`config.mk`:
```
export PLATFORM = asap7
export DESIGN_NAME = zion_clr_en_pipe
export DESIGN_NICKNAME = d
export VERILOG_FILES = /design/src/rtl/zion_clr_en_pipe_pkg.sv /design/src/rtl/zion_clr_en_pipe_stage.sv /design/src/rtl/zion_clr_en_pipe.sv
export SDC_FILE = /design/constraint.sdc
export NUM_CORES = 1
export LEC_CHECK = 0
export BUFFER_PORTS_ARGS = -buffer_cell BUFx2_ASAP7_75t_R
export CELL_PAD_IN_SITES_DETAIL_PLACEMENT = 1
export CELL_PAD_IN_SITES_GLOBAL_PLACEMENT = 1
export CORE_ASPECT_RATIO = 1.5
export CORE_MARGIN = 3
export CORE_UTILIZATION = 46
export CORNER = WC
export CTS_BUF_LIST = BUFx16f_ASAP7_75t_R
export DETAILED_ROUTE_END_ITERATION = 6
export PLACE_DENSITY_LB_ADDON = 0.1
export SLEW_MARGIN = 20
export SYNTH_ARGS = -nofsm -noshare
export SYNTH_HDL_FRONTEND = slang
export SYNTH_SLANG_ARGS = --single-unit
```
`constraint.sdc`:
```
# times in ps, capacitances in fF
create_clock -name clk -period 889 [get_ports clk]
set_input_delay 133.35 -clock clk [delete_from_list [all_inputs] [get_ports clk]]
set_output_delay 133.35 -clock clk [all_outputs]
set_load 5 [all_outputs]
```
`src/rtl/zion_clr_en_pipe_pkg.sv`:
```
// Shared helpers for zion_clr_en_pipe: occupancy-counter width and the
// input-to-output data width conversion.
package zion_clr_en_pipe_pkg;

   localparam int MAX_W = 256;

   function automatic int cnt_width(input int depth);
      return $clog2(depth + 1);
   endfunction

   // Keeps the low w_in bits and zero-fills above; the caller narrows the result.
   function automatic logic [MAX_W-1:0] fit_width(input logic [MAX_W-1:0] din,
                                                  input int w_in);
      logic [MAX_W-1:0] dout;
      dout = '0;
      for (int i = 0; i < MAX_W; i++) begin
         if (i < w_in) dout[i] = din[i];
      end
      return dout;
   endfunction

endpackage

```
`src/rtl/zion_clr_en_pipe_stage.sv`:
```
// One pipeline stage: valid bit plus data register with enable, flush and
// INI_DATA reset value. Flush wins over enable.
module zion_clr_en_pipe_stage #(
   parameter int            W        = 32,
   parameter logic [W-1:0]  INI_DATA = '0
) (
   input  logic          clk,
   input  logic          rst,
   input  logic          clr,
   input  logic          en,
   input  logic          vld_i,
   input  logic [W-1:0]  dat_i,
   output logic          vld_o,
   output logic [W-1:0]  dat_o
);

   logic          vld_q, vld_d;
   logic [W-1:0]  dat_q, dat_d;

   always_comb begin
      vld_d = vld_q;
      dat_d = dat_q;
      if (clr) begin
         vld_d = 1'b0;
         dat_d = INI_DATA;
      end else if (en) begin
         vld_d = vld_i;
         // a bubble moves in without disturbing the held data
         if (vld_i) dat_d = dat_i;
      end
   end

   always_ff @(posedge clk) begin
      if (!rst) begin
         vld_q <= 1'b0;
         dat_q <= INI_DATA;
      end else begin
         vld_q <= vld_d;
         dat_q <= dat_d;
      end
   end

   assign vld_o = vld_q;
   assign dat_o = dat_q;

endmodule

```
`src/rtl/zion_clr_en_pipe.sv`:
```
// DEPTH-stage bubble-collapsing valid/ready pipeline with synchronous flush.
// Define ZION_CLR_EN_PIPE_CNT_EN to add the registered occupancy count oCnt.
module zion_clr_en_pipe
   import zion_clr_en_pipe_pkg::*;
#(
   parameter int                    WIDTH_IN  = 32,
   parameter int                    WIDTH_OUT = 32,
   parameter int                    DEPTH     = 2,
   parameter logic [WIDTH_OUT-1:0]  INI_DATA  = '0
) (
   input  logic                  clk,
   input  logic                  rst,
   input  logic                  iClr,
   input  logic                  iVld,
   output logic                  oRdy,
   input  logic [WIDTH_IN-1:0]   iDat,
   output logic                  oVld,
   input  logic                  iRdy,
   output logic [WIDTH_OUT-1:0]  oDat
`ifdef ZION_CLR_EN_PIPE_CNT_EN
   ,
   output logic [cnt_width(DEPTH)-1:0] oCnt
`endif
);

   if (DEPTH < 1 || WIDTH_IN > MAX_W || WIDTH_OUT > MAX_W) begin : g_bad_cfg
      $error("zion_clr_en_pipe: DEPTH must be >= 1 and widths <= MAX_W");
   end

   logic [WIDTH_OUT-1:0]  din_conv;
   logic [DEPTH-1:0]      stg_vld;
   logic [DEPTH-1:0]      stg_adv;
   logic [DEPTH-1:0]      stg_en;
   logic [WIDTH_OUT-1:0]  stg_dat [DEPTH];

   assign din_conv = WIDTH_OUT'(fit_width(MAX_W'(iDat), WIDTH_IN));

   // Ready ripples back from the output: a stage moves on if the next one is
   // empty or itself moving, so any empty stage lets upstream beats close up.
   always_comb begin
      stg_adv = '0;
      stg_adv[DEPTH-1] = iRdy;
      for (int s = DEPTH - 2; s >= 0; s--) begin
         stg_adv[s] = !stg_vld[s+1] || stg_adv[s+1];
      end
      stg_en = ~stg_vld | stg_adv;
   end

   genvar gi;
   generate
      for (gi = 0; gi < DEPTH; gi++) begin : g_stage
         if (gi == 0) begin : g_first
            zion_clr_en_pipe_stage #(
               .W        (WIDTH_OUT),
               .INI_DATA (INI_DATA)
            ) u_stage (
               .clk   (clk),
               .rst   (rst),
               .clr   (iClr),
               .en    (stg_en[gi]),
               .vld_i (iVld),
               .dat_i (din_conv),
               .vld_o (stg_vld[gi]),
               .dat_o (stg_dat[gi])
            );
         end else begin : g_rest
            zion_clr_en_pipe_stage #(
               .W        (WIDTH_OUT),
               .INI_DATA (INI_DATA)
            ) u_stage (
               .clk   (clk),
               .rst   (rst),
               .clr   (iClr),
               .en    (stg_en[gi]),
               .vld_i (stg_vld[gi-1]),
               .dat_i (stg_dat[gi-1]),
               .vld_o (stg_vld[gi]),
               .dat_o (stg_dat[gi])
            );
         end
      end
   endgenerate

   assign oRdy = stg_en[0] && !iClr;
   assign oVld = stg_vld[DEPTH-1];
   assign oDat = stg_dat[DEPTH-1];

`ifdef ZION_CLR_EN_PIPE_CNT_EN
   localparam int CW = cnt_width(DEPTH);

   logic           in_xfer;
   logic           out_xfer;
   logic [CW-1:0]  cnt_q, cnt_d;

   assign in_xfer  = iVld && oRdy;
   assign out_xfer = oVld && iRdy;

   always_comb begin
      cnt_d = cnt_q;
      if (iClr) begin
         cnt_d = '0;
      end else if (in_xfer && !out_xfer) begin
         cnt_d = cnt_q + CW'(1);
      end else if (!in_xfer && out_xfer) begin
         cnt_d = cnt_q - CW'(1);
      end
   end

   always_ff @(posedge clk) begin
      if (!rst) cnt_q <= '0;
      else      cnt_q <= cnt_d;
   end

   assign oCnt = cnt_q;
`endif

endmodule

```
==> impl_metrics.json, run 1 <==
{
  "ir_worst_vdd_mv": 1.052,
  "crit_path_end_kind": "primary output",
  "relSlewSlack": 0.3469,
  "initial_core_util": 0.4719,
  "yosysUniqueCellTypes": 13,
  "drv_slew": 0,
  "synthesis.nets": 395,
  "whs_endpoint": "g_stage[1].g_rest.u_stage.dat_o[4]",
  "p_comb_frac": 0.089,
  "drt_iter0_markers": 81,
  "synth_seq_area_share": 0.4266,
  "area.growth.synth_to_final_pct": 5.203,
  "maxCapViolations": 0,
  "required_ps": 756,
  "postCtsSetupRepairBufs": 0,
  "fin_crit_ps": 535.5,
  "reg2reg_from": "g_stage[0].g_first.u_stage.vld_o",
  "dp_hpwl_um": 643.8,
  "fmax_ghz": 1.868,
  "routed_wl_um": 909,
  "grt_pass1_wl_um": 1372,
  "nFillCells": 680,
  "worstHoldPathCells": 2,
  "swShare": 0.2160,
  "worst-path-max-fanout": 35,
  "seqPwrFrac": 0.424,
  "overflow": 0,
  "fin_nets": 392,
  "worst_slew_pin_slew_ps": 209.0,
  "final_hold_viol_count": 0,
  "setup_viol": 0,
  "hold_buffers": 0,
  "syn_inst": 358,
  "grt_max_degree": 41,
  "num_vias": 2627,
  "cts.repair.resized": 0,
  "syn_avg_cell_area_um2": 0.1260,
  "r2r_setup_slack_ps": 385,
  "synth_top_area_share": 0.4266,
  "period_share": 0.6023,
  "cts_buffers": 9,
  "place.gp.congestion": 0.5062,
  "wl_m4_um": 120,
  "p_switching_uw": 37.72,
  "die_area_um2": 255.3,
  "antenna_left": 0,
  "power_leakage_uw": 0.6148,
  "rsz0062_at_grt": "false",
  "powerDensity_nw_per_um2": 3680,
  "cts_buffer_depth": 2,
  "mostFrequentLayoutCells": "BUFx2 (73), INVx1 (70), DFFHQNx1 (65)",
  "wl_m2_um": 326,
  "wl_m3_um": 375,
  "clkPwrFrac": 0.488,
  "startpoint_type": "flop",
  "h-tree-depth": 3,
  "ys_ff_latch": 66,
  "synth_area_leaders": "DFFHQNx1 (43%), OA211x2 (17%), BUFx6f (11%), BUFx2 (8.6%), INVx1 (6.6%)",
  "synthesis.area_um2": 45.11,
  "via_per_inst": 5.864,
  "p_int_uw": 136.3,
  "rr_endpoint": "g_stage[0].g_first.u_stage.dat_o[8]",
  "yosysWarningCount": 1,
  "clock-sinks": 66,
  "clk_pin_slew_ps": 14,
  "die_h_um": 18.13,
  "dieWidth_um": 14.09,
  "status": "finished clean",
  "final.setup.tns_ps": 0,
  "drc_errors": 0,
  "grt_pass1_vias": 2608,
  "rr_worst_depth": 4,
  "worstHoldStart": "g_stage[1].g_rest.u_stage.dat_o[4]",
  "io_buffers": 70,
  "finClkSkew_ps": 4.133,
  "layout_commonest_cell": "BUFx2",
  "rows": 44,
  "grt_use_total": 0.04373,
  "yosysTopAreaCell": "DFFHQNx1",
  "insertion_delay_ps": 64,
  "crit_arrival_ps": 402,
  "hold_path_class": "reg -> reg",
  "core-area_um2": 95.59,
  "crit_type": "reg -> out",
  "drive_above_1_share": 0.5278,
  "final_util": 0.4965,
  "boundaryPins": 71,
  "wl_per_cell_um": 2.029,
  "diodes": 0,
  "first_pass_iters": 4,
  "cts-root-buf": "BUFx16f",
  "cts_tree": "done"
}
## registers in the layout, indices dropped and copies added, names as in the netlist
name                           count
g_stage.g_first.u_stage.vld_o      1
g_stage.g_first.u_stage.dat_o     32
g_stage.g_rest.u_stage.vld_o       1
g_stage.g_rest.u_stage.dat_o      32
## worst max-delay path, cell delays in order, from the launching register on
cell,delay (ps)
DFFHQNx2,172
INVx1,54
AND2x2,50
NOR2x1,16
BUFx2,43
## routing by layer
layer  global-route usage  up-vias
M3                0.07268      115
M7                      0        -
M2                0.07823     1376
M4                0.03771       51
M1                      -     1081
M5                0.03043        4
M6                      0        0
## cells by family (layout without fill, tap and decap cells)
logic type | count (synthesis) | count (layout) | synth area share
compound gates | 68 | 68 | 0.1768
buf+inv | 155 | 157 | 0.2615
flops | 66 | 66 | 0.4266
simple gates | 69 | 69 | 0.1351
## worst max path at each step
stage | slack, ps | from | end
floorplan | 472 | iRdy | oRdy
global placement | 328 | iRdy | g_stage[0].g_first.u_stage.dat_o[8]
detailed placement | 325 | iRdy | g_stage[0].g_first.u_stage.dat_o[8]
CTS | 348 | g_stage[0].g_first.u_stage.vld_o | oRdy
global route | 336 | g_stage[0].g_first.u_stage.vld_o | oRdy
finish | 354 | g_stage[0].g_first.u_stage.vld_o | oRdy
## cells in the mapped netlist
cell type	instances
OA31x2	1
NOR2x1	2
BUFx6f	34
OA21x2	2
OR3x1	32
OR2x2	32
INVx1	68
OA211x2	64
DFFHQNx1	66
AO21x1	1
BUFx2	53
AND2x2	2
NOR2x2	1
## power by group through the flow
| stage | Clock [uW] | Sequential (uW) | Combinational (uW) |
|---|---|---|---|
| 5_1_grt | 88.6 | 74.1 | 16.4 |
| 3_3_place_gp | 0 | 75.6 | 15.5 |
| 6_report | 85.2 | 74.0 | 15.5 |
| 3_5_place_dp | 0 | 75.6 | 15.6 |
| 2_1_floorplan | 0 | 75.1 | 16.8 |
| 4_1_cts | 86.0 | 74.0 | 15.7 |
## area by class of cell
type                            count  area, um2  area share
Tap cell                           88      2.566     0.05407
Clock buffer                        9      2.887     0.06083
Timing Repair Buffer               73      5.322      0.1121
Multi-Input combinational cell    137      14.07      0.2965
Sequential cell                    66      19.26      0.4058
Inverter                           68      2.974     0.06267
Clock inverter                      7     0.3791    0.007988
## per-stage QoR
stage	std cells	cell area (um2)	setup slack, ps	hold WS [ps]	power [uW]
after floorplan	358	45.11	471.7	132.7	91.91
after global placement	432	44.19	328.0	113.5	91.08
after detailed placement	432	44.19	325.2	113.8	91.24
after CTS	448	47.46	347.9	112.4	175.7
after global routing	448	47.46	336.0	114.1	179.1
final	448	47.46	353.5	113.6	174.7
(Power assumes the default switching activity.)
==> run 2, diff against run 1 <==
--- a/config.mk
+++ b/config.mk
@@ -10,7 +10,7 @@
 export CELL_PAD_IN_SITES_GLOBAL_PLACEMENT = 1
 export CORE_ASPECT_RATIO = 1.5
 export CORE_MARGIN = 3
-export CORE_UTILIZATION = 46
+export CORE_UTILIZATION = 43
 export CORNER = WC
 export CTS_BUF_LIST = BUFx16f_ASAP7_75t_R
 export DETAILED_ROUTE_END_ITERATION = 6
==> constraint.sdc (replaced) <==
# times in ps, capacitances in fF
create_clock -name clk -period 550 [get_ports clk]
set_input_delay 82.5 -clock clk [delete_from_list [all_inputs] [get_ports clk]]
set_output_delay 82.5 -clock clk [all_outputs]
set_load 5 [all_outputs]
==> impl_metrics.json, run 2 (synthesis results as in run 1) <==
{
  "status": "finished clean",
  "worst-path-max-fanout": 16,
  "postCtsSetupRepairBufs": 0,
  "initial_core_util": 0.4465,
  "grt_pass1_wl_um": 1403,
  "antenna_left": 0,
  "routed_wl_um": 937,
  "layout_commonest_cell": "BUFx2",
  "ir_worst_vdd_mv": 1.657,
  "hold_buffers": 0,
  "die_h_um": 18.54,
  "core-area_um2": 101.0,
  "period_share": 0.7587,
  "dp_hpwl_um": 684.2,
  "overflow": 0,
  "dp_worst_setup_slack_ps": 171.3,
  "clock-sinks": 66,
  "fin_ws_ps": 132.7,
  "io_buffers": 70,
  "num_vias": 2655,
  "mostFrequentLayoutCells": "BUFx2 (76), INVx1 (70), DFFHQNx1 (65)",
  "maxCapViolations": 0,
  "powerDensity_nw_per_um2": 5904,
  "area.growth.synth_to_final_pct": 6.075,
  "grt_pass1_vias": 2710,
  "diodes": 0,
  "finClkSkew_ps": 4.808,
  "boundaryPins": 71,
  "crit_type": "reg -> out",
  "setup_viol": 0,
  "grt_max_degree": 41,
  "final_hold_viol_count": 0,
  "die_area_um2": 266.3,
  "insertion_delay_ps": 65,
  "fmax_ghz": 2.397,
  "power_leakage_uw": 0.6227,
  "cts_buffer_depth": 2,
  "crit_path_end_kind": "primary output",
  "via_per_inst": 5.848,
  "startpoint_type": "flop",
  "drt_iter0_markers": 92,
  "drv_slew": 0,
  "rows": 45,
  "rsz0062_at_grt": "false",
  "cts.repair.resized": 0,
  "h-tree-depth": 3,
  "dieWidth_um": 14.36,
  "fin_crit_ps": 417.3,
  "first_pass_iters": 4,
  "cts-root-buf": "BUFx16f",
  "crit_arrival_ps": 335,
  "place.gp.congestion": 0.5240,
  "required_ps": 468,
  "cts_buffers": 9,
  "grt_use_total": 0.04289,
  "worst_slew_pin_slew_ps": 171.3,
  "clk_pin_slew_ps": 15,
  "drive_above_1_share": 0.5330,
  "drc_errors": 0,
  "wl_per_cell_um": 2.064,
  "relSlewSlack": 0.4648,
  "fin_nets": 396,
  "final.setup.tns_ps": 0,
  "hold_path_class": "in -> reg",
  "cts_tree": "done"
}
==> run 2: where the power goes <==
part,switching (uW),leakage [uW],internal (uW)
registers,1.21,0.173,118
logic,11.9,0.382,13.1
clock network,48.3,0.0679,89.7
==> run 2: layer usage <==
metal  routed length, um  GRT usage
M2                   338    0.07549
M3                   379    0.07160
M4                   114    0.03260
M5                   104    0.03498
M6                     0          0
M7                     0          0
==> run 2: worst paths after layout <==
kind	end	cells after the start	startpoint	slack [ps]
min	g_stage[0].g_first.u_stage.vld_o	2	iVld	63
max reg2reg	g_stage[0].g_first.u_stage.dat_o[11]	3	g_stage[0].g_first.u_stage.vld_o	176
max	oRdy	4	g_stage[1].g_rest.u_stage.vld_o	133
min reg2reg	g_stage[1].g_rest.u_stage.dat_o[28]	2	g_stage[1].g_rest.u_stage.dat_o[28]	114
==> run 2: final cells by class <==
type                    count  area (um2)
clock buffers               9       2.887
clock inverters             7      0.3791
flip-flops and latches     66       19.26
well taps                  90       2.624
repair buffers             77       5.657
fillers                   664       53.19
multi-input cells         137       14.07
inverters                  68       2.974
==> run 2: critical path: stages (launching register included) <==
cell and delay, ps:
DFFHQNx1 99, NOR2x2 59, AND2x2 53, NOR2x1 16, BUFx2 42
==> run 2: stage by stage <==
step           area [um2]  cells  total power (uW)    util  hold slack (ps)
3_5_place_dp        44.59    438             147.5  0.4413            113.9
6_report            47.85    454             282.5  0.4736            63.36
4_1_cts             47.85    454             284.4  0.4736            61.01
3_3_place_gp        44.59    438             147.2  0.4413            113.5
5_1_grt             47.85    454             290.5  0.4736            60.74
2_1_floorplan       45.11    358             148.1       -            99.67
==> run 3, diff against run 2 <==
==> constraint.sdc (replaced) <==
# times in ps, capacitances in fF
create_clock -name clk -period 420 [get_ports clk]
set_input_delay 63 -clock clk [delete_from_list [all_inputs] [get_ports clk]]
set_output_delay 63 -clock clk [all_outputs]
set_load 5 [all_outputs]
==> impl_metrics.json, run 3 (synthesis results as in run 1) <==
{
  "worst_slew_pin_slew_ps": 167.9,
  "crit_path_end_kind": "primary output",
  "period_share": 0.9294,
  "cts-root-buf": "BUFx16f",
  "powerDensity_nw_per_um2": 7688,
  "die_h_um": 18.54,
  "cp_cell_sequence": "INVx1 -> AND2x2 -> NOR2x1 -> BUFx2",
  "finClkSkew_ps": 3.753,
  "placed_area_um2": 44.83,
  "via_per_inst": 5.871,
  "drive_above_1_share": 0.5395,
  "grt_use_total": 0.04294,
  "first_pass_iters": 4,
  "fin_area_um2": 48.11,
  "place.gp.congestion": 0.5255,
  "cts_buffer_depth": 2,
  "worst-path-max-fanout": 11,
  "final_hold_viol_count": 0,
  "fin_crit_ps": 390.4,
  "num_vias": 2683,
  "area.growth.synth_to_final_pct": 6.657,
  "power_leakage_uw": 0.6286,
  "crit_slowest_cell": "DFFHQNx2",
  "routed_wl_um": 932,
  "required_ps": 357,
  "drc_errors": 0,
  "status": "finished clean",
  "crit_arrival_ps": 327,
  "clk_pin_slew_ps": 14,
  "startpoint_type": "flop",
  "rsz0062_at_grt": "false",
  "setup_viol": 0,
  "cts.repair.resized": 0,
  "maxCapViolations": 0,
  "fmax_ghz": 2.562,
  "hold_path_class": "in -> reg",
  "ir_worst_vdd_mv": 2.264,
  "diodes": 0,
  "grt_max_degree": 34,
  "grt_pass1_wl_um": 1432,
  "crit_type": "reg -> out",
  "rows": 45,
  "crit_buf_inv": 2,
  "insertion_delay_ps": 64,
  "max_stage_delay_ps": 123,
  "clock-sinks": 66,
  "drv_slew": 0,
  "layout_commonest_cell": "BUFx2",
  "cts_buffers": 9,
  "wl_per_cell_um": 2.039,
  "io_buffers": 70,
  "overflow": 0,
  "antenna_left": 0,
  "boundaryPins": 71,
  "cts_tree": "done",
  "mostFrequentLayoutCells": "BUFx2 (79), INVx1 (69), DFFHQNx1 (65)",
  "hold_buffers": 0,
  "h-tree-depth": 3,
  "drt_iter0_markers": 24,
  "postCtsSetupRepairBufs": 0,
  "initial_core_util": 0.4465,
  "dp_hpwl_um": 693.9,
  "core-area_um2": 101.0,
  "relSlewSlack": 0.4754,
  "critPathTopFamily": "flip-flops",
  "fin_nets": 399,
  "die_area_um2": 266.3,
  "final.setup.tns_ps": 0,
  "grt_pass1_vias": 2804,
  "dieWidth_um": 14.36
}
-- run 3: cell types whose count changed in the layout (fill, tap and decap cells not counted) --
cell    before  now
INVx2        5    6
INVx1       70   69
BUFx6f       0    1
BUFx5        1    0
BUFx2       76   79
-- run 3: final timing paths --
kind / start / to / slack [ps] / depth (start not counted)
max: g_stage[0].g_first.u_stage.vld_o / oRdy / 30 / 4
min: iVld / g_stage[0].g_first.u_stage.vld_o / 44 / 2
max reg2reg: g_stage[0].g_first.u_stage.vld_o / g_stage[0].g_first.u_stage.dat_o[11] / 52 / 3
min reg2reg: g_stage[1].g_rest.u_stage.dat_o[3] / g_stage[1].g_rest.u_stage.dat_o[3] / 114 / 2
-- run 3: per-layer routing --
metal,track usage,routed length (um)
M7,0,0
M6,0,0
M5,0.03111,93
M4,0.03377,116
M3,0.07271,380
M2,0.07677,341
-- run 3: per-stage QoR --
stage          utilization  hold slack, ps  setup slack, ps  total power, uW  std cells
6_report            0.4762           43.63            29.64            369.9        457
5_1_grt             0.4762           41.20            15.76            380.2        457
4_1_cts             0.4762           41.70            27.52            373.0        457
3_5_place_dp        0.4437           111.9            48.64            193.2        441
3_3_place_gp        0.4437           111.8            53.09            192.8        441
2_1_floorplan            -           80.17            93.72            193.7        358
-- run 3: layout make-up --
type                            count  area (um2)
Inverter                           68       2.974
Tap cell                           90       2.624
Fill cell                         704       52.93
Sequential cell                    66       19.26
Timing Repair Buffer               80       5.905
Clock buffer                        9       2.887
Clock inverter                      7      0.3937
Multi-Input combinational cell    137       14.07
-- run 3: where the power goes --
part           switching (uW)  internal (uW)
clock network            63.0            118
logic                    15.8           17.4
registers                1.55            154
